Note: the PDK is modified. The flow below ran on IHP SG13G2 with a modified .lib file, in which the cells' delays, pin capacitances and power were randomly rescaled. The results are therefore not those of the original IHP SG13G2. The other PDK files (.lef, .gds, wire RC) are unchanged.

$ cat src/rtl/id_hazard_ctrl_pkg.sv
// Shared types for the ID hazard controller: opcodes, mux selects, hazard state
// encoding and the register-usage helpers.
package id_hazard_ctrl_pkg;

  typedef enum logic [6:0] {
    op_lui   = 7'b0110111,
    op_auipc = 7'b0010111,
    op_jal   = 7'b1101111,
    op_jalr  = 7'b1100111,
    op_br    = 7'b1100011,
    op_load  = 7'b0000011,
    op_store = 7'b0100011,
    op_imm   = 7'b0010011,
    op_reg   = 7'b0110011,
    op_csr   = 7'b1110011
  } rv32i_opcode;

  // Forwarding source; both branch-operand muxes share one encoding.
  typedef enum logic [2:0] {
    fwd_id      = 3'd0,
    fwd_ex      = 3'd1,
    fwd_mem_alu = 3'd2,
    fwd_mem_ld  = 3'd3,
    fwd_wb_alu  = 3'd4,
    fwd_wb_ld   = 3'd5
  } fwd_src_t;

  typedef fwd_src_t forwardingmux3_sel_t;
  typedef fwd_src_t forwardingmux4_sel_t;

  typedef enum logic {
    controlmux_ctrl = 1'b0,
    controlmux_zero = 1'b1
  } controlmux_sel_t;

  typedef logic [1:0] hazard_state_t;
  localparam hazard_state_t RUN    = 2'd0;
  localparam hazard_state_t FREEZE = 2'd1;
  localparam hazard_state_t HALT   = 2'd2;

  function automatic logic uses_rs1(input logic [6:0] op);
    case (op)
      op_jalr, op_br, op_load, op_store, op_imm, op_reg: return 1'b1;
      default: return 1'b0;
    endcase
  endfunction

  function automatic logic uses_rs2(input logic [6:0] op);
    case (op)
      op_br, op_store, op_reg: return 1'b1;
      default: return 1'b0;
    endcase
  endfunction

  // x0 is hardwired to zero, so it never carries a dependency.
  function automatic logic reg_match(input logic [4:0] rs, input logic [4:0] rd,
                                     input logic wr);
    return wr && (rs != 5'd0) && (rs == rd);
  endfunction

endpackage

$ cat src/rtl/id_hazard_ctrl_fwd_sel.sv
// Combinational forwarding priority matcher for one ID source operand
// (EX over MEM over WB; an EX load cannot forward and falls through).
module fwd_sel_unit
  import id_hazard_ctrl_pkg::*;
(
  input  logic [4:0] rs,
  input  logic [4:0] ex_rd,
  input  logic [4:0] mem_rd,
  input  logic [4:0] wb_rd,
  input  logic       ex_load_regfile,
  input  logic       mem_load_regfile,
  input  logic       wb_load_regfile,
  input  logic       ex_mem_read,
  input  logic       mem_mem_read,
  input  logic       wb_mem_read,
  output fwd_src_t   sel
);

  always_comb begin
    sel = fwd_id;
    if (reg_match(rs, ex_rd, ex_load_regfile) && !ex_mem_read)
      sel = fwd_ex;
    else if (reg_match(rs, mem_rd, mem_load_regfile))
      sel = mem_mem_read ? fwd_mem_ld : fwd_mem_alu;
    else if (reg_match(rs, wb_rd, wb_load_regfile))
      sel = wb_mem_read ? fwd_wb_ld : fwd_wb_alu;
  end

endmodule

$ cat src/rtl/id_hazard_ctrl.sv
// Hazard/sequencing controller beside ID: forwarding selects, load-use bubble,
// memory-stall freeze, flush and halt drain. Optional counters: HAZARD_PERF_CNT_EN.
module id_hazard_ctrl
  import id_hazard_ctrl_pkg::*;
#(
  parameter int HALT_DRAIN = 3
`ifdef HAZARD_PERF_CNT_EN
  , parameter int CNT_W    = 32
`endif
) (
  input  logic                clk,
  input  logic                rst,
  input  logic [6:0]          id_opcode_i,
  input  logic [4:0]          id_rs1_i,
  input  logic [4:0]          id_rs2_i,
  input  logic [4:0]          ex_rd_i,
  input  logic [4:0]          mem_rd_i,
  input  logic [4:0]          wb_rd_i,
  input  logic                ex_load_regfile_i,
  input  logic                mem_load_regfile_i,
  input  logic                wb_load_regfile_i,
  input  logic                ex_mem_read_i,
  input  logic                mem_mem_read_i,
  input  logic                wb_mem_read_i,
  input  logic                id_flush_i,
  input  logic                id_halt_en_i,
  input  logic                imem_stall_i,
  input  logic                dmem_stall_i,
  output forwardingmux3_sel_t forwardD_o,
  output forwardingmux4_sel_t forwardE_o,
  output controlmux_sel_t     controlmux_sel_o,
  output logic                pc_load_o,
  output logic                if_id_load_o,
  output logic                id_ex_load_o,
  output logic                ex_mem_load_o,
  output logic                mem_wb_load_o,
  output logic                if_id_flush_o,
  output logic                halted_o
`ifdef HAZARD_PERF_CNT_EN
  ,
  output logic [CNT_W-1:0]    stall_cnt_o,
  output logic [CNT_W-1:0]    bubble_cnt_o,
  output logic [CNT_W-1:0]    flush_cnt_o
`endif
);

  localparam int DRAIN_W = (HALT_DRAIN < 1) ? 1 : $clog2(HALT_DRAIN + 1);
  localparam logic [DRAIN_W-1:0] DRAIN_MAX = DRAIN_W'(HALT_DRAIN);

  hazard_state_t      state, state_nxt;
  logic [DRAIN_W-1:0] drain_cnt;
  fwd_src_t           fwd_rs1, fwd_rs2;
  logic               mem_stall, load_use, in_halt, halt_take, flush_now;

  fwd_sel_unit u_fwd_rs1 (
    .rs               (id_rs1_i),
    .ex_rd            (ex_rd_i),
    .mem_rd           (mem_rd_i),
    .wb_rd            (wb_rd_i),
    .ex_load_regfile  (ex_load_regfile_i),
    .mem_load_regfile (mem_load_regfile_i),
    .wb_load_regfile  (wb_load_regfile_i),
    .ex_mem_read      (ex_mem_read_i),
    .mem_mem_read     (mem_mem_read_i),
    .wb_mem_read      (wb_mem_read_i),
    .sel              (fwd_rs1)
  );

  fwd_sel_unit u_fwd_rs2 (
    .rs               (id_rs2_i),
    .ex_rd            (ex_rd_i),
    .mem_rd           (mem_rd_i),
    .wb_rd            (wb_rd_i),
    .ex_load_regfile  (ex_load_regfile_i),
    .mem_load_regfile (mem_load_regfile_i),
    .wb_load_regfile  (wb_load_regfile_i),
    .ex_mem_read      (ex_mem_read_i),
    .mem_mem_read     (mem_mem_read_i),
    .wb_mem_read      (wb_mem_read_i),
    .sel              (fwd_rs2)
  );

  assign mem_stall = imem_stall_i | dmem_stall_i;
  assign load_use  = (uses_rs1(id_opcode_i) && ex_mem_read_i &&
                      reg_match(id_rs1_i, ex_rd_i, ex_load_regfile_i)) ||
                     (uses_rs2(id_opcode_i) && ex_mem_read_i &&
                      reg_match(id_rs2_i, ex_rd_i, ex_load_regfile_i));
  assign in_halt   = (state == HALT);

  // FREEZE with both stalls low acts exactly like RUN, so both share these terms.
  assign halt_take = !in_halt && !mem_stall && !load_use && id_halt_en_i;
  assign flush_now = !in_halt && !mem_stall && !load_use && !id_halt_en_i && id_flush_i;
  assign halted_o  = in_halt && (drain_cnt == DRAIN_MAX);

  always_comb begin
    state_nxt = state;
    case (state)
      RUN, FREEZE: begin
        if (mem_stall)      state_nxt = FREEZE;
        else if (halt_take) state_nxt = HALT;
        else                state_nxt = RUN;
      end
      HALT:    state_nxt = HALT;
      default: state_nxt = RUN;
    endcase
  end

  always_comb begin
    forwardD_o       = fwd_rs1;
    forwardE_o       = fwd_rs2;
    controlmux_sel_o = controlmux_ctrl;
    pc_load_o        = 1'b1;
    if_id_load_o     = 1'b1;
    id_ex_load_o     = 1'b1;
    ex_mem_load_o    = 1'b1;
    mem_wb_load_o    = 1'b1;
    if_id_flush_o    = 1'b0;
    if (!rst) begin
      forwardD_o       = fwd_id;
      forwardE_o       = fwd_id;
      controlmux_sel_o = controlmux_zero;
    end else if (in_halt) begin
      pc_load_o        = 1'b0;
      if_id_load_o     = 1'b0;
      controlmux_sel_o = controlmux_zero;
      id_ex_load_o     = !mem_stall;
      ex_mem_load_o    = !mem_stall;
      mem_wb_load_o    = !mem_stall;
    end else if (mem_stall) begin
      pc_load_o        = 1'b0;
      if_id_load_o     = 1'b0;
      id_ex_load_o     = 1'b0;
      ex_mem_load_o    = 1'b0;
      mem_wb_load_o    = 1'b0;
    end else if (load_use) begin
      // Flush is held off here: the branch outcome in ID was computed from a stale operand.
      pc_load_o        = 1'b0;
      if_id_load_o     = 1'b0;
      controlmux_sel_o = controlmux_zero;
    end else begin
      if_id_flush_o    = flush_now;
    end
  end

  always_ff @(posedge clk or negedge rst) begin
    if (!rst) begin
      state     <= RUN;
      drain_cnt <= '0;
    end else begin
      state <= state_nxt;
      if (halt_take)
        drain_cnt <= '0;
      else if (in_halt && !mem_stall && (drain_cnt != DRAIN_MAX))
        drain_cnt <= drain_cnt + DRAIN_W'(1);
    end
  end

`ifdef HAZARD_PERF_CNT_EN
  logic freeze_now, bubble_now;

  function automatic logic [CNT_W-1:0] sat_inc(input logic [CNT_W-1:0] v, input logic en);
    return (en && (v != {CNT_W{1'b1}})) ? v + CNT_W'(1) : v;
  endfunction

  assign freeze_now = !in_halt && mem_stall;
  assign bubble_now = !in_halt && !mem_stall && load_use;

  always_ff @(posedge clk or negedge rst) begin
    if (!rst) begin
      stall_cnt_o  <= '0;
      bubble_cnt_o <= '0;
      flush_cnt_o  <= '0;
    end else begin
      stall_cnt_o  <= sat_inc(stall_cnt_o, freeze_now);
      bubble_cnt_o <= sat_inc(bubble_cnt_o, bubble_now);
      flush_cnt_o  <= sat_inc(flush_cnt_o, flush_now);
    end
  end
`endif

endmodule

$ cat config.mk
export PLATFORM = ihp-sg13g2
export DESIGN_NAME = id_hazard_ctrl
export DESIGN_NICKNAME = d
export VERILOG_FILES = /design/src/rtl/id_hazard_ctrl_pkg.sv /design/src/rtl/id_hazard_ctrl_fwd_sel.sv /design/src/rtl/id_hazard_ctrl.sv
export SDC_FILE = /design/constraint.sdc
export NUM_CORES = 1
export LEC_CHECK = 0
export ABC_AREA = 1
export BUFFER_PORTS_ARGS = -buffer_cell sg13g2_buf_2
export CAP_MARGIN = 0
export CORE_ASPECT_RATIO = 0.6
export CORE_MARGIN = 22
export CORE_UTILIZATION = 25
export CTS_BUF_LIST = sg13g2_buf_2
export CTS_CLUSTER_DIAMETER = 30
export CTS_CLUSTER_SIZE = 5
export DETAILED_ROUTE_END_ITERATION = 16
export GPL_TIMING_DRIVEN = 1
export LIB_FILES = /design/modified/sg13g2_stdcell_typ_1p20V_25C.lib
export PLACE_DENSITY = 0.57
export SLEW_MARGIN = 10
export SYNTH_ARGS = -nofsm -noshare
export SYNTH_HDL_FRONTEND = slang
export SYNTH_HIERARCHICAL = 1
export SYNTH_SLANG_ARGS = --single-unit
$ cat constraint.sdc
create_clock -name clk -period 1.34 [get_ports clk]
set_clock_uncertainty 0.1 [all_clocks]
set_input_delay 0.402 -clock clk [delete_from_list [all_inputs] [get_ports clk]]
set_output_delay 0.402 -clock clk [all_outputs]
set_load 0.01 [all_outputs]
$ cat ihp-sg13g2_excerpts/config.mk
# Some lines of ihp-sg13g2/config.mk
# A value set with ?= is a default, which the design's own settings replace.
export DONT_USE_CELLS += \
sg13g2_lgcp_1 \
sg13g2_sighold \
sg13g2_slgcp_1 \
sg13g2_dfrbp_2
export MIN_ROUTING_LAYER    ?= Metal2
export MAX_ROUTING_LAYER    ?= Metal5
$ cat ihp-sg13g2_excerpts/tech.lef
# Some lines of ihp-sg13g2/lef/sg13g2_tech.lef
LAYER Metal2
  TYPE ROUTING ;
  DIRECTION VERTICAL ;
  PITCH 0.48 ;
  WIDTH 0.20 ;
END Metal2
LAYER Metal3
  TYPE ROUTING ;
  DIRECTION HORIZONTAL ;
  PITCH 0.42 ;
  WIDTH 0.20 ;
END Metal3
LAYER Metal4
  TYPE ROUTING ;
  DIRECTION VERTICAL ;
  PITCH 0.48 ;
  WIDTH 0.20 ;
END Metal4
LAYER Metal5
  TYPE ROUTING ;
  DIRECTION HORIZONTAL ;
  PITCH 0.42 ;
  WIDTH 0.20 ;
END Metal5
# Some lines of ihp-sg13g2/lef/sg13g2_stdcell.lef
SITE CoreSite
  CLASS CORE ;
  SIZE 0.48 BY 3.78 ;
END CoreSite
$ cat ihp-sg13g2_excerpts/setRC.tcl
# Some lines of ihp-sg13g2/setRC.tcl
# Resistance in kohm and capacitance in pF, per um of wire. Final timing uses extracted values instead.
set_layer_rc -layer Metal2 -resistance 2.53519E-03 -capacitance 1.69121E-04
set_layer_rc -layer Metal3 -resistance 1.54329E-03 -capacitance 1.82832E-04
set_layer_rc -layer Metal4 -resistance 6.31424E-04 -capacitance 1.66454E-04
set_layer_rc -layer Metal5 -resistance 6.84051E-04 -capacitance 8.57431E-05
set_wire_rc -signal -resistance 2.07259E-03 -capacitance 1.73072E-04
set_wire_rc -clock -resistance 2.48603E-03 -capacitance 1.44812E-04
$ cat ihp-sg13g2_excerpts/modified/cells.lib
/* Modified .lib (not the original IHP SG13G2 values) */
/* Excerpt of the modified library that the flow read. It holds, for a selection of cell families,
   the type with the most total area after synthesis of run 1. Some cells of the worst setup path
   after synthesis of run 1 are included. Some of that path's arcs have their delay table, with only
   the index points near the path's slews and loads. The other tables are samples, cut to their
   first index points. Other cells, attributes and tables are omitted. */
/* /design/modified/sg13g2_stdcell_typ_1p20V_25C.lib (modified) */
library (sg13g2_stdcell_typ_1p20V_25C) {
  delay_model : table_lookup;
  capacitive_load_unit (1,pf);
  leakage_power_unit : "1pW";
  time_unit : "1ns";
  voltage_unit : "1V";
  input_threshold_pct_fall : 50;
  input_threshold_pct_rise : 50;
  nom_voltage : 1.2;
  output_threshold_pct_fall : 50;
  output_threshold_pct_rise : 50;
  slew_lower_threshold_pct_fall : 20;
  slew_lower_threshold_pct_rise : 20;
  slew_upper_threshold_pct_fall : 80;
  slew_upper_threshold_pct_rise : 80;
  power_lut_template (POWER_7x7ds1) {
    variable_1 : input_transition_time;
    variable_2 : total_output_net_capacitance;
  }
  lu_table_template (TIMING_DELAY_7x7ds1) {
    variable_1 : input_net_transition;
    variable_2 : total_output_net_capacitance;
  }
  cell (sg13g2_a21oi_1) {
    area : 9.072;
    cell_leakage_power : 91.5816;
    pin (Y) {
      direction : "output";
      function : "!((A1*A2)+B1)";
      timing () {
        related_pin : "A1";
        timing_sense : negative_unate;
        timing_type : combinational;
        cell_rise (TIMING_DELAY_7x7ds1) {
          index_1 ("0.0186, 0.0966");
          index_2 ("0.001, 0.0234");
          values ( \
            "0.03659, 0.139388", \
            "0.0566653, 0.164706" \
          );
        }
      }
    }
    pin (A1) {
      direction : "input";
      capacitance : 0.00220016;
    }
    pin (A2) {
      direction : "input";
      capacitance : 0.00222613;
    }
    pin (B1) {
      direction : "input";
      capacitance : 0.00210115;
    }
  }
  cell (sg13g2_and2_1) {
    area : 9.072;
    cell_leakage_power : 103.208;
    pin (X) {
      direction : "output";
      function : "(A*B)";
      timing () {
        related_pin : "B";
        timing_sense : positive_unate;
        timing_type : combinational;
        cell_rise (TIMING_DELAY_7x7ds1) {
          index_1 ("0.0186, 0.0966");
          index_2 ("0.001, 0.0234, 0.039");
          values ( \
            "0.0545656, 0.107574, 0.141139", \
            "0.0783721, 0.131989, 0.165596" \
          );
        }
      }
      internal_power () {
        related_pin : "B";
        rise_power (POWER_7x7ds1) {
          index_1 ("0.0186, 0.0966");
          index_2 ("0.001, 0.0234");
          values ( \
            "0.00786682, 0.00827199", \
            "0.00761862, 0.00798133" \
          );
        }
      }
    }
    pin (A) {
      direction : "input";
      capacitance : 0.00231373;
    }
    pin (B) {
      direction : "input";
      capacitance : 0.00230787;
    }
  }
  cell (sg13g2_and3_1) {
    area : 12.7008;
    pin (X) {
      direction : "output";
      function : "(A*B*C)";
      timing () {
        related_pin : "C";
        timing_sense : positive_unate;
        timing_type : combinational;
        cell_fall (TIMING_DELAY_7x7ds1) {
          index_1 ("0.0186, 0.0966");
          index_2 ("0.001, 0.0234");
          values ( \
            "0.0532261, 0.0984122", \
            "0.0828505, 0.12859" \
          );
        }
      }
    }
    pin (A) {
      direction : "input";
      capacitance : 0.00230751;
    }
    pin (B) {
      direction : "input";
      capacitance : 0.00228811;
    }
    pin (C) {
      direction : "input";
      capacitance : 0.00229546;
    }
  }
  cell (sg13g2_buf_1) {
    area : 7.2576;
    pin (X) {
      direction : "output";
      function : "A";
      timing () {
        related_pin : "A";
        timing_sense : positive_unate;
        timing_type : combinational;
        cell_rise (TIMING_DELAY_7x7ds1) {
          index_1 ("0.0966, 0.174");
          index_2 ("0.001, 0.0234, 0.039");
          values ( \
            "0.0804851, 0.144751, 0.187089", \
            "0.100674, 0.165656, 0.207913" \
          );
        }
      }
    }
    pin (A) {
      direction : "input";
      capacitance : 0.00181071;
    }
  }
  cell (sg13g2_buf_16) {
    area : 45.36;
    cell_leakage_power : 1122.17;
    pin (X) {
      direction : "output";
      function : "A";
    }
    pin (A) {
      direction : "input";
      capacitance : 0.0136399;
    }
  }
  cell (sg13g2_dfrbpq_1) {
    area : 48.9888;
    cell_leakage_power : 530.937;
    pin (Q) {
      direction : "output";
      function : "IQ";
      timing () {
        related_pin : "CLK";
        timing_sense : non_unate;
        timing_type : rising_edge;
        cell_rise (TIMING_DELAY_7x7ds1) {
          index_1 ("0.0186, 0.0966, 0.174");
          index_2 ("0.001, 0.0234, 0.039");
          values ( \
            "0.114108, 0.161736, 0.193357", \
            "0.141535, 0.189582, 0.221288", \
            "0.160273, 0.208232, 0.23993" \
          );
        }
      }
    }
    pin (CLK) {
      direction : "input";
      capacitance : 0.00288047;
    }
    pin (D) {
      direction : "input";
      capacitance : 0.0014764;
    }
    pin (RESET_B) {
      direction : "input";
      capacitance : 0.00529013;
    }
    ff (IQ,IQN) {
      clear : "RESET_B'";
      clocked_on : "CLK";
      next_state : "D";
    }
  }
  cell (sg13g2_inv_1) {
    area : 5.4432;
    cell_leakage_power : 49.7725;
    pin (Y) {
      direction : "output";
      function : "!(A)";
      timing () {
        related_pin : "A";
        timing_sense : negative_unate;
        timing_type : combinational;
        cell_fall (TIMING_DELAY_7x7ds1) {
          index_1 ("0.0186, 0.0966");
          index_2 ("0.001, 0.0234");
          values ( \
            "0.0182931, 0.0663763", \
            "0.0365095, 0.108422" \
          );
        }
      }
      internal_power () {
        related_pin : "A";
        rise_power (POWER_7x7ds1) {
          index_1 ("0.0186, 0.0966, 0.174");
          index_2 ("0.001, 0.0234, 0.039");
          values ( \
            "0.00113878, 0.0014644, 0.00145992", \
            "0.00113844, 0.00128314, 0.00134063", \
            "0.00127605, 0.00124136, 0.00127609" \
          );
        }
      }
    }
    pin (A) {
      direction : "input";
      capacitance : 0.00212191;
    }
  }
  cell (sg13g2_nand2_1) {
    area : 7.2576;
    cell_leakage_power : 59.3093;
    pin (Y) {
      direction : "output";
      function : "!(A*B)";
      timing () {
        related_pin : "A";
        timing_sense : negative_unate;
        timing_type : combinational;
        cell_rise (TIMING_DELAY_7x7ds1) {
          index_1 ("0.0186, 0.0966");
          index_2 ("0.001, 0.0234, 0.039");
          values ( \
            "0.0295334, 0.112918, 0.169125", \
            "0.0568173, 0.168367, 0.226578" \
          );
        }
      }
    }
    pin (A) {
      direction : "input";
      capacitance : 0.00242418;
    }
    pin (B) {
      direction : "input";
      capacitance : 0.00250162;
    }
  }
  cell (sg13g2_nor2_1) {
    area : 7.2576;
    cell_leakage_power : 56.388;
    pin (Y) {
      direction : "output";
      function : "!(A+B)";
      timing () {
        related_pin : "A";
        timing_sense : negative_unate;
        timing_type : combinational;
        cell_rise (TIMING_DELAY_7x7ds1) {
          index_1 ("0.0186, 0.0966");
          index_2 ("0.001, 0.0234, 0.039");
          values ( \
            "0.0461427, 0.190209, 0.288966", \
            "0.0721717, 0.224444, 0.323533" \
          );
        }
      }
      internal_power () {
        related_pin : "B";
        rise_power (POWER_7x7ds1) {
          index_1 ("0.0186, 0.0966");
          index_2 ("0.001, 0.0234, 0.039");
          values ( \
            "0.00244761, 0.00290542, 0.00290816", \
            "0.00235621, 0.00262787, 0.00266679" \
          );
        }
      }
    }
    pin (A) {
      direction : "input";
      capacitance : 0.00328393;
    }
    pin (B) {
      direction : "input";
      capacitance : 0.00315258;
    }
  }
  cell (sg13g2_o21ai_1) {
    area : 9.072;
    cell_leakage_power : 82.316;
    pin (Y) {
      direction : "output";
      function : "!((A1+A2)*B1)";
      timing () {
        related_pin : "A2";
        timing_sense : negative_unate;
        timing_type : combinational;
        cell_rise (TIMING_DELAY_7x7ds1) {
          index_1 ("0.0186, 0.0966, 0.174");
          index_2 ("0.001, 0.0234");
          values ( \
            "0.0479567, 0.177418", \
            "0.0720759, 0.206633", \
            "0.0890044, 0.235172" \
          );
        }
        cell_fall (TIMING_DELAY_7x7ds1) {
          index_1 ("0.0186, 0.0966");
          index_2 ("0.001, 0.0234");
          values ( \
            "0.0322444, 0.109612", \
            "0.0513038, 0.138368" \
          );
        }
      }
    }
    pin (A1) {
      direction : "input";
      capacitance : 0.00276467;
    }
    pin (A2) {
      direction : "input";
      capacitance : 0.00273929;
    }
    pin (B1) {
      direction : "input";
      capacitance : 0.0026319;
    }
  }
  cell (sg13g2_xnor2_1) {
    area : 14.5152;
    cell_leakage_power : 118.808;
    pin (Y) {
      direction : "output";
      function : "!(A^B)";
      timing () {
        related_pin : "A";
        timing_sense : non_unate;
        timing_type : combinational;
        cell_rise (TIMING_DELAY_7x7ds1) {
          index_1 ("0.0186, 0.0966");
          index_2 ("0.001, 0.0234, 0.039");
          values ( \
            "0.0630995, 0.216241, 0.320563", \
            "0.0950478, 0.253556, 0.3583" \
          );
        }
      }
    }
    pin (A) {
      direction : "input";
      capacitance : 0.00505961;
    }
    pin (B) {
      direction : "input";
      capacitance : 0.00457948;
    }
  }
}
The following results are with the modified .lib, not the original.
After elaboration in Yosys (flattened, before gate mapping)
Index checks and enable logic that the tools add are counted.
{"block": "word_totals", "output_inout_bits": 14, "input_bits": 44, "register_bits": 4, "elab_cells": 91}
{"block": "classes", "add_sub_neg": 1, "eq_ne": 16, "mux": 32, "reduce_logical": 39, "n_bitwise": 1}
{"operator": "equality test 5 bit", "count": 6}
{"operator": "logical AND 1 bit", "count": 26}
{"operator": "two-way mux 3 bit", "count": 8}
{"operator": "two-way mux 1 bit", "count": 19}
{"operator": "equality test 7 x 6 -> 1 bit, second input constant", "count": 2}
{"operator": "equality test 7 bit, second input constant", "count": 2}
{"operator": "nonzero test 5 bit", "count": 2}
{"operator": "two-way mux 2 bit", "count": 4}
{"operator": "equality test 7 x 2 -> 1 bit, second input constant", "count": 1}
{"operator": "equality test 7 x 5 -> 1 bit, second input constant", "count": 1}
{"operator": "OR reduction 6 bit", "count": 1}
{"operator": "zero test 1 bit", "count": 5}
{"operator": "equality test 2 bit, second input constant", "count": 2}
{"operator": "case mux 2 bit (2 select lines)", "count": 1}
{"operator": "OR reduction 3 bit", "count": 1}
{"operator": "adder 2 x 1 -> 2 bit, second input constant", "count": 1}
{"operator": "equality test 2 x 1 -> 1 bit, second input constant", "count": 1}
{"operator": "zero test 2 bit", "count": 1}
{"operator": "inequality test 2 bit, second input constant", "count": 1}
{"operator": "nonzero test 2 bit", "count": 1}
{"operator": "OR reduction 2 bit", "count": 1}
{"operator": "logical OR 1 bit", "count": 1}
{"operator": "bitwise OR 1 bit", "count": 1}

Logic depth before layout (Yosys ltp)
Gate-level depths: netlist of run 1.
{"block": "logic_depth", "depth_word": 14, "depth_mapped": 9, "ltp_nobuf": 9}

Hierarchy
Netlist of run 1, hierarchy kept.
{"mod": "fwd_sel_unit", "instances": 2, "cells_per_inst": 76, "seq_area_each_um2": 0.0, "area_per_inst_um2": 692.9}
{"mod": "id_hazard_ctrl", "instances": 1, "cells_per_inst": 93, "seq_area_each_um2": 196.0, "area_per_inst_um2": 943.3}

Least setup slack after synthesis of run 1
No wires, ideal clock.
{"block": "synth_path", "path_kind": "input to output", "from": "input id_rs2_i[3]", "to": "output pc_load_o", "required_ns": 0.838, "path_stages": 8, "path_slack_ns": -0.129, "path_buffers": 1, "t_arrival_ns": 0.967, "path_cell_list": "nor2_1 > and2_1 > o21ai_1 > and3_1 > o21ai_1 > inv_1 > o21ai_1 > buf_1"}
{"block": "synth_via", "elab_chain_cells": 9, "word_cells_on_any_way": 10, "classes_between": "eq/ne: 1; mux: 4; reduce/logical: 5"}
{"element": "start, declared", "line": "id_hazard_ctrl.sv:15", "rtl": "input logic [4:0] id_rs2_i,"}
{"element": "nonzero test 5 bit", "line": "id_hazard_ctrl_pkg.sv:58", "rtl": "return wr && (rs != 5'd0) && (rs == rd);"}
{"element": "logical AND 1 bit", "line": "id_hazard_ctrl_pkg.sv:58"}
{"element": "logical AND 1 bit *", "line": "id_hazard_ctrl_pkg.sv:58"}
{"element": "logical AND 1 bit *", "line": "id_hazard_ctrl.sv:86", "rtl": "(uses_rs2(id_opcode_i) && ex_mem_read_i &&"}
{"element": "logical OR 1 bit *", "line": "id_hazard_ctrl.sv:85", "rtl": "reg_match(id_rs1_i, ex_rd_i, ex_load_regfile_i)) ||"}
{"element": "two-way mux 1 bit * (4 in series)"}
{"element": "end, declared", "line": "id_hazard_ctrl.sv:32", "rtl": "output logic pc_load_o,"}
Mark *: on every way between the ends. The rest lies on a longest branch, timed or not.

Worst setup path after layout of run 1
{"block": "layout_path", "from": "input ex_rd_i[2]", "to": "output if_id_flush_o"}
{"block": "layout_via", "elab_chain_cells": 12, "word_cells_on_any_way": 15, "classes_between": "eq/ne: 2; mux: 4; reduce/logical: 9"}
{"element": "start, declared", "line": "id_hazard_ctrl.sv:16", "rtl": "input logic [4:0] ex_rd_i,"}
{"element": "equality test 5 bit", "line": "id_hazard_ctrl_pkg.sv:58"}
{"element": "logical AND 1 bit", "line": "id_hazard_ctrl_pkg.sv:58"}
{"element": "logical AND 1 bit, on equally long branches", "line": "id_hazard_ctrl.sv:84, id_hazard_ctrl.sv:86"}
{"element": "logical OR 1 bit *", "line": "id_hazard_ctrl.sv:85"}
{"element": "zero test 1 bit", "line": "id_hazard_ctrl.sv:92", "rtl": "assign flush_now = !in_halt && !mem_stall && !load_use && !id_halt_en_i && id_flush_i;"}
{"element": "logical AND 1 bit (3 in series)", "line": "id_hazard_ctrl.sv:92"}
{"element": "two-way mux 1 bit *", "line": "id_hazard_ctrl.sv:135", "rtl": "end else if (load_use) begin"}
{"element": "two-way mux 1 bit *", "line": "id_hazard_ctrl.sv:129", "rtl": "end else if (mem_stall) begin"}
{"element": "two-way mux 1 bit *", "line": "id_hazard_ctrl.sv:122", "rtl": "end else if (in_halt) begin"}
{"element": "two-way mux 1 bit *", "line": "id_hazard_ctrl.sv:118", "rtl": "if (!rst) begin"}
{"element": "end, declared", "line": "id_hazard_ctrl.sv:37", "rtl": "output logic if_id_flush_o,"}
Marks and branches as above.

Cells and area after synthesis of run 1, for the excerpt's cell types
{"lib_cell": "inv_1", "count": 56, "total_area_um2": 304.8}
{"lib_cell": "and2_1", "count": 27, "total_area_um2": 244.9}
{"lib_cell": "nor2_1", "count": 33, "total_area_um2": 239.5}
{"lib_cell": "a21oi_1", "count": 23, "total_area_um2": 208.7}
{"lib_cell": "o21ai_1", "count": 22, "total_area_um2": 199.6}
{"lib_cell": "dfrbpq_1", "count": 4, "total_area_um2": 196.0}
{"lib_cell": "nand2_1", "count": 17, "total_area_um2": 123.4}
{"lib_cell": "xnor2_1", "count": 7, "total_area_um2": 101.6}
{"lib_cell": "buf_16", "count": 2, "total_area_um2": 90.7}
{"lib_cell": "and3_1", "count": 7, "total_area_um2": 88.9}
{"lib_cell": "buf_1", "count": 4, "total_area_um2": 29.0}
{"lib_cell": "other types (10)", "count": 43, "total_area_um2": 501.9}
{"lib_cell": "all cells", "count": 245, "total_area_um2": 2329.0}

Worst setup path after synthesis of run 1, arc by arc
No wires, ideal clock.
{"block": "synth_launch", "path_kind": "input to output", "port_arrival_ns": 0.4020}
{"lib_cell": "nor2_1", "pins": "A->Y", "edges": "fall->rise", "in_slew_ns": 0.0000, "fanout": 1, "output_load_pF": 0.0024, "arc_delay_ns": 0.0485}
{"lib_cell": "and2_1", "pins": "B->X", "edges": "rise->rise", "in_slew_ns": 0.0396, "fanout": 1, "output_load_pF": 0.0029, "arc_delay_ns": 0.0655}
{"lib_cell": "o21ai_1", "pins": "A2->Y", "edges": "rise->fall", "in_slew_ns": 0.0206, "fanout": 1, "output_load_pF": 0.0022, "arc_delay_ns": 0.0370}
{"lib_cell": "and3_1", "pins": "C->X", "edges": "fall->fall", "in_slew_ns": 0.0262, "fanout": 1, "output_load_pF": 0.0026, "arc_delay_ns": 0.0593}
{"lib_cell": "o21ai_1", "pins": "A2->Y", "edges": "fall->rise", "in_slew_ns": 0.0165, "fanout": 3, "output_load_pF": 0.0068, "arc_delay_ns": 0.0806}
{"lib_cell": "inv_1", "pins": "A->Y", "edges": "rise->fall", "in_slew_ns": 0.0840, "fanout": 2, "output_load_pF": 0.0048, "arc_delay_ns": 0.0451}
{"lib_cell": "o21ai_1", "pins": "A2->Y", "edges": "fall->rise", "in_slew_ns": 0.0309, "fanout": 2, "output_load_pF": 0.0118, "arc_delay_ns": 0.1148}
{"lib_cell": "buf_1", "pins": "A->X", "edges": "rise->rise", "in_slew_ns": 0.1247, "fanout": 1, "output_load_pF": 0.0100, "arc_delay_ns": 0.1137}
{"block": "synth_capture", "t_arrival_ns": 0.9666, "required_ns": 0.8380, "path_slack_ns": -0.1286}

The following results are with the modified .lib, not the original.
==> impl_metrics.yaml, run 1 <==
clocking:
  numCtsBuffers: 3
  cts.reportedPaths.clkPinSlew_ns: 0.03
  cts_root_buffer: "buf_2"
  clockBufferDepth: 2
  clk_latency_ns: 0.13
  cts_tree: "done"
  holdBufCountCts: 0
  cts.sinks: 4
  htree_levels: 1
job:
  cap_violations: 0
pwr:
  ir_drop_v: 0.00179
  total_power_uw: 559
  power_density_nw_per_um2: 139
  p_leak_uw: 0.255
yosys:
  netlist_instances: 245
  synth_top_area_cell: "inv_1"
  yosys_register_bits: 4
  synth.most_common_cell: "inv_1"
  synthSimpleGateAreaFrac_pct: 37.5
  synth_comb_area_leader: "simple AND/OR/NAND/NOR gates"
  synth-xor-area-share_pct: 6.86
  syn_area_sq_um: 2330
  synth_ff_type: "dfrbpq_1"
  synth_compound_area_share_pct: 26.1
  ys_top_cells_by_area: "inv_1 (13%), and2_1 (11%), nor2_1 (10%)"
  muxShareOfSynthArea_pct: 0
  yosysSeqAreaShare_pct: 8.41
  yosys-top-cells-count: "inv_1 (56), nor2_1 (33), and2_1 (27)"
  synth_top_area_share_pct: 13.1
  syn-num-nets: 289
  post_synth.cell_area_avg_sq_um: 9.51
  yosysWarnings: 5
  synth_cell_types: 21
critical_path:
  crit_path_end_kind: "primary output"
  cp_max_fo: 7
  arrival_ns: 1.16
  reg2reg_depth: 8
  path_class: "input port to primary output"
  required_ns: 0.84
  start_kind: "input port"
floorplan:
  die_x_um: 169
  die_h_um: 119
  io_pins: 58
  nWellTaps: 0
  rows: 19
  design.core.area_sq_um: 8930
  die-area_sq_um: 20000
  initial_core_util_pct: 26.1
final_layout:
  drive_gt1_share_pct: 35.3
  area_growth_pct: 72.2
  seq_area_sq_um: 196
  multiInputGateArea_sq_um: 1760
  fin_util_pct: 44.9
  fillCellCount: 578
  final_nets: 400
  fin_area_sq_um: 4010
  antennaDiodeCount: 0
sta:
  setup_tns_ns: -2.68
  fanout_violations: 0
  hold_viol_final: 0
  layout_setup_ws_ns: -0.322
  worstMarginPinSlew_ns: 0.156
  slew_headroom_pct: 93.8
  post-route-period-util_pct: 124
  fmax_mhz: 602
  rsz0062_at_grt: "yes"
  min_period_ns: 1.66
  setup-violations-final: 10
  drv_slew: 0
detailed_routing:
  first_pass_iters: 4
  ant_nets: 0
  wl_per_cell_um: 21.2
  vias: 1790
  first_iter_violations: 96
  drt-total-wl_mm: 7.51
  vias_per_cell: 5.06
  drc: 0
placed_design:
  gp_congestion: 0.501
  portBuffers: 57
  post-place-ws_ns: -0.338
  placed_area_sq_um: 3040
  dp_hpwl_mm: 6.18
grt:
  antenna_found_initial: 0
  grt.overflow.total: 0
  grt_pass1_vias: 1818
  globalRouteTotalUtil_pct: 4.96
  grt_max_degree: 9
  grt_pass1_wl_mm: 11.5
outcome:
  violations: "setup timing"
  outcome: "complete, but fails checks"
worst_hold_path:
  min_path_type: "register to register"
  holdPathStages: 1
-- layer usage --
layer   GRT usage [%]  up-vias  wire, um
Metal5              0        -         0
Metal4              0        0       134
Metal3           7.40       36      3070
Metal2           13.2      767      4300
Metal1              -      987         -
-- worst max-delay path, cell delays in order --
cell     delay, ns
buf_2         0.09
xnor2_1       0.12
and3_1        0.06
and3_1        0.05
o21ai_1       0.14
buf_1         0.11
and4_1        0.11
buf_8         0.07
-- cells in the final DEF (no fill, tap or decap), types with 8 or more instances in the layout --
master    n
a21oi_1  18
a22oi_1  17
and2_1   27
buf_1    45
buf_16   13
buf_2    41
buf_8    17
inv_1    45
inv_2    13
nand2_1   9
nand2_2   8
nor2_1   20
nor2_2   19
o21ai_1  22
-- report_power, final --
part           switching (uW)  internal, uW  total (uW)
clock                    30.7          39.3        70.2
combinational             156           206         362
sequential               3.43           123         126
total                     190           368         559
-- repair_timing --
item / in CTS / in global routing
setup endpoints to repair: 10 / 16
setup buffers: 16 / 1
pin swaps: 40 / 14
gates resized for setup: 79 / 24
-- path summary, 6_finish.rpt --
check                      startpoint       endpoint  slack [ns]
setup / recovery           ex_rd_i[2]  if_id_flush_o       -0.32
hold / removal               state[1]       state[0]         0.1
setup reg to reg             state[1]   drain_cnt[0]        0.47
hold reg to reg              state[1]       state[0]         0.1
max in group asynchronous         rst       state[1]        0.53
min in group asynchronous         rst   drain_cnt[1]        0.60
-- cells by family (layout without fill, tap and decap cells) --
group | Yosys count | in the layout
xor gates and xnor gates | 11 | 11
and+or+nand+nor | 100 | 100
DFF | 4 | 4
AOI/OAI and AO/OA | 63 | 63
buffers and inverters | 67 | 176
-- per-stage QoR --
| step | hold WS (ns) | instances |
|---|---|---|
| floorplan | 0.0761 | 245 |
| detailed placement | 0.0944 | 341 |
| global placement | 0.0898 | 341 |
| global route | 0.111 | 354 |
| finish | 0.0994 | 354 |
| CTS | 0.101 | 360 |
-- final cells by class --
type / count / area share, %
clock buffer: 3 / 0.678
inverter: 59 / 8.73
multi-input combinational: 174 / 43.9
sequential: 4 / 4.88
timing repair buffer: 114 / 41.8
-- state kept, by name, indices dropped and copies added, names as in the netlist --
| name | cells |
|---|---|
| state | 2 |
| drain_cnt | 2 |
Note: power is estimated with default switching activity, not from simulation.
==> run 2: changes to the inputs <==
==> constraint.sdc (replaced) <==
create_clock -name clk -period 1.34 [get_ports clk]
set_clock_uncertainty 0.1 [all_clocks]
set_input_delay 0.268 -clock clk [delete_from_list [all_inputs] [get_ports clk]]
set_output_delay 0.268 -clock clk [all_outputs]
set_load 0.01 [all_outputs]
The following results are with the modified .lib, not the original.
==> impl_metrics.yaml, run 2 (synthesis gave the netlist of run 1 again) <==
floorplan:
  die-area_sq_um: 20000
  nWellTaps: 0
  die_x_um: 169
  io_pins: 58
  rows: 19
  design.core.area_sq_um: 8930
  initial_core_util_pct: 26.1
  die_h_um: 119
placed_design:
  portBuffers: 57
  gp_congestion: 0.502
  post-place-ws_ns: -0.0629
  dp_hpwl_mm: 6.13
grt:
  antenna_found_initial: 0
  globalRouteTotalUtil_pct: 4.67
  grt.overflow.total: 0
  grt_pass1_wl_mm: 10.8
  grt_max_degree: 9
  grt_pass1_vias: 1731
sta:
  fanout_violations: 0
  drv_slew: 0
  worstMarginPinSlew_ns: 0.150
  layout_setup_ws_ns: -0.0259
  rsz0062_at_grt: "yes"
  slew_headroom_pct: 94.0
  setup-violations-final: 3
  fmax_mhz: 732
  min_period_ns: 1.37
  setup_tns_ns: -0.0324
  hold_viol_final: 0
  post-route-period-util_pct: 102
worst_hold_path:
  min_path_type: "register to register"
final_layout:
  top_regs: "drain_cnt (2), state (2)"
  drive_gt1_share_pct: 33.4
  antennaDiodeCount: 0
  layout_common_cells: "inv_1 (50), buf_2 (46), buf_1 (31), and2_1 (27), nor2_1 (24)"
  area_growth_pct: 53.4
  final_nets: 384
  fin_util_pct: 40.0
  mostFrequentLayoutCell: "inv_1"
  fillCellCount: 615
job:
  cap_violations: 0
clocking:
  clk_latency_ns: 0.13
  cts.sinks: 4
  cts.reportedPaths.clkPinSlew_ns: 0.03
  clockBufferDepth: 2
  htree_levels: 1
  holdBufCountCts: 0
  cts_root_buffer: "buf_2"
  numCtsBuffers: 3
  cts_tree: "done"
detailed_routing:
  metal3RoutedLength_mm: 3.08
  first_iter_violations: 86
  route.metal4.wl_um: 259
  drt-total-wl_mm: 7.27
  vias_per_cell: 5.09
  drc: 0
  metal2Wirelength_mm: 3.93
  ant_nets: 0
  vias: 1720
  routed.top_layer: "Metal4"
  wl_per_cell_um: 21.5
  first_pass_iters: 4
pwr:
  ir_drop_v: 0.00148
  total_power_uw: 507
  p_leak_uw: 0.265
  power_density_nw_per_um2: 142
outcome:
  violations: "setup timing"
  outcome: "complete, but fails checks"
critical_path:
  crit_path_top_delay_cell: "o21ai_1"
  max_stage_delay_ns: 0.14
  path_cells: "buf_8, buf_8, inv_2, a22oi_1, and3_1, and3_1, o21ai_1, buf_1, and4_1, buf_2"
  cp_max_fo: 4
  start_kind: "input port"
  arrival_ns: 1.00
  critPathBufInv: 5
  crit_path_end_kind: "primary output"
  critical_path.top_delay_family: "buffers and inverters"
  required_ns: 0.97
  path_class: "input port to primary output"
[run 2: cell types whose count changed in the layout (fill, tap and decap cells not counted)]
cell    change
buf_8       -4
inv_4       -1
nor2_1      +4
inv_1       +5
and3_2      -1
and3_1      +1
buf_4       +4
inv_2       -4
buf_16      -7
nor2_2      -4
buf_2       +5
buf_1      -14
[run 2: final timing paths]
check | cells after the start | from | to | slack (ns)
setup / recovery | 10 | id_rs1_i[1] | if_id_flush_o | -0.03
hold / removal | 1 | state[1] | state[0] | 0.1
setup reg to reg | 8 | state[1] | drain_cnt[0] | 0.44
hold reg to reg | 1 | state[1] | state[0] | 0.1
max in group asynchronous | 2 | rst | drain_cnt[1] | 0.73
min in group asynchronous | 2 | rst | state[1] | 0.40
[run 2: final cells by class]
class	instances	area, sq um	share of cell area (%)
Multi-Input combinational cell	174	1750	48.9
Timing Repair Buffer	98	1270	35.4
Inverter	59	337	9.44
Sequential cell	4	196	5.48
Clock buffer	3	27.2	0.761
[run 2: timing repair]
item	CTS	global route
gates resized for setup	38	38
pin swaps	20	23
setup buffers	3	2
setup endpoints to repair	10	10
[run 2: stage by stage]
stage | cells | instance area (sq um) | hold slack [ns]
2_1_floorplan | 245 | 2330 | 0.0761
3_3_place_gp | 331 | 2960 | 0.0906
3_5_place_dp | 331 | 2960 | 0.0906
4_1_cts | 336 | 3290 | 0.0955
5_1_grt | 338 | 3570 | 0.105
6_report | 338 | 3570 | 0.0975
[run 2: worst reg2reg max path, stage by stage (launching register included)]
cell and delay, ns:
dfrbpq_1 0.14, inv_1 0.05, nor2_2 0.10, inv_1 0.07, nor2_2 0.08, nand2_1 0.11
inv_1 0.04, a21oi_1 0.04, nor2b_1 0.08
[run 2: layer usage]
layer   vias to the layer above  global-route usage [%]
Metal4                        0                       0
Metal1                      958                       -
Metal3                       32                    7.29
Metal5                        -                       0
Metal2                      730                    12.0
[run 2: power breakdown]
part	internal (uW)	switching, uW	total, uW
Clock	39.2	27.6	67.0
Combinational	167	146	313
Sequential	123	3.75	126
Total	329	178	507
==> run 3: changes to the inputs <==
--- a/config.mk
+++ b/config.mk
@@ -17,7 +17,7 @@
 export DETAILED_ROUTE_END_ITERATION = 16
 export GPL_TIMING_DRIVEN = 1
 export LIB_FILES = /design/modified/sg13g2_stdcell_typ_1p20V_25C.lib
-export PLACE_DENSITY = 0.57
+export PLACE_DENSITY = 0.52
 export SLEW_MARGIN = 10
 export SYNTH_ARGS = -nofsm -noshare
 export SYNTH_HDL_FRONTEND = slang
The following results are with the modified .lib, not the original.
==> impl_metrics.yaml, run 3 (synthesis gave the netlist of run 1 again) <==
sta:
  rsz0062_at_grt: "yes"
  setup-violations-final: 8
  worstMarginPinSlew_ns: 0.168
  fmax_mhz: 725
  slew_headroom_pct: 93.3
  min_period_ns: 1.38
  fanout_violations: 0
  drv_slew: 0
  layout_setup_ws_ns: -0.0400
  post-route-period-util_pct: 103
  hold_viol_final: 0
  setup_tns_ns: -0.113
clocking:
  clockBufferDepth: 2
  numCtsBuffers: 3
  holdBufCountCts: 0
  cts.sinks: 4
  cts.reportedPaths.clkPinSlew_ns: 0.03
  htree_levels: 1
  cts_tree: "done"
  cts_root_buffer: "buf_2"
  clk_latency_ns: 0.13
detailed_routing:
  ant_nets: 0
  vias: 1697
  drt-total-wl_mm: 7.56
  first_pass_iters: 4
  wl_per_cell_um: 21.9
  vias_per_cell: 4.90
  drc: 0
  first_iter_violations: 82
grt:
  metal3_usage_pct: 7.71
  globalRouteTotalUtil_pct: 5.12
  grt_pass1_vias: 1775
  metal2_usage_pct: 13.5
  grt_max_degree: 9
  grt_pass1_wl_mm: 11.7
  antenna_found_initial: 0
  grt.overflow.total: 0
  top_usage_layer: "Metal2"
  grtUsagemetal4_pct: 0
floorplan:
  die-area_sq_um: 20000
  nWellTaps: 0
  die_x_um: 169
  rows: 19
  design.core.area_sq_um: 8930
  die_h_um: 119
  io_pins: 58
  initial_core_util_pct: 26.1
final_layout:
  seq_area_sq_um: 196
  fillCellCount: 606
  final_nets: 392
  drive_gt1_share_pct: 32.7
  top_regs: "drain_cnt (2), state (2)"
  fin_cells: 346
  multiInputGateArea_sq_um: 1730
  layout_common_cells: "inv_1 (49), buf_2 (46), buf_1 (38), nor2_1 (27), and2_1 (25)"
  area_growth_pct: 54.7
  mostFrequentLayoutCell: "inv_1"
  antennaDiodeCount: 0
critical_path:
  cp_max_fo: 7
  timing.rr.end: "drain_cnt[0]"
  arrival_ns: 1.01
  required_ns: 0.97
  start_kind: "input port"
  rrSetupSlack_ns: 0.50
  reg2reg_depth: 8
  crit_end: "pc_load_o"
  startpoint: "id_rs1_i[4]"
  path_class: "input port to primary output"
  rr_startpoint: "state[1]"
  crit_path_end_kind: "primary output"
placed_design:
  portBuffers: 57
  post-place-cells: 336
  dp_hpwl_mm: 6.31
  gp_congestion: 0.500
worst_hold_path:
  min_path_type: "register to register"
pwr:
  ir_drop_v: 0.00172
  p_leak_uw: 0.265
  power_density_nw_per_um2: 142
outcome:
  violations: "setup timing"
  outcome: "complete, but fails checks"
job:
  cap_violations: 0
[run 3: changes by cell type in the layout (fill, tap and decap cells not counted), moves of 2 or more]
cell    before  now
nor2_2      15   12
buf_4        5    8
buf_1       31   38
buf_8       13   11
and2_2       0    2
nor2_1      24   27
and2_1      27   25
[run 3: worst min path at each step]
stage,start,end,slack (ns),cells after the start
4_1_cts,state[1],state[0],0.1,1
5_1_grt,state[1],state[0],0.10,1
6_report,state[1],state[0],0.1,1
3_3_place_gp,state[1],state[0],0.09,1
2_1_floorplan,state[1],state[0],0.08,1
3_5_place_dp,state[1],state[0],0.09,1
[run 3: critical path: stages]
cell	delay [ns]
buf_16	0.06
buf_8	0.06
nor2_2	0.04
and2_1	0.06
o21ai_1	0.04
and3_1	0.07
o21ai_1	0.16
inv_2	0.06
o21ai_1	0.08
buf_2	0.10
[run 3: per-stage QoR]
stage	utilization [%]	setup WS (ns)	instance area [sq um]	total power, uW	hold slack (ns)
after floorplan	-	0.139	2330	260	0.0761
after global placement	33.5	-0.0609	2990	374	0.0891
final	40.4	-0.0400	3600	511	0.0957
after detailed placement	33.5	-0.0853	2990	376	0.0906
after global routing	40.4	-0.0788	3600	556	0.104
after CTS	38.5	-0.0306	3430	488	0.0968
[run 3: cell type report]
class / instances / share of cell area (%)
sequential: 4 / 5.44
inverter: 59 / 9.42
timing repair buffer: 106 / 36.5
multi-input combinational: 174 / 47.9
clock buffer: 3 / 0.755
[run 3: power breakdown]
group          switching, uW  total [uW]  internal (uW)
logic                    149         317            168
registers               3.63         126            123
clock network           28.0        67.5           39.2
total                    180         511            330
[run 3: routing by layer]
layer	vias up	share of wire (%)	routed length, um
Metal2	714	57	4300
Metal3	12	42	3190
Metal5	-	0	0
Metal4	0	0.94	71
Metal1	971	-	-
[run 3: what timing repair did]
item,CTS,global route
resized for setup,42,33
endpoints found under the setup margin,10,13
pin swaps,26,22
setup buffers,8,1
endpoints found under the hold margin,0,0
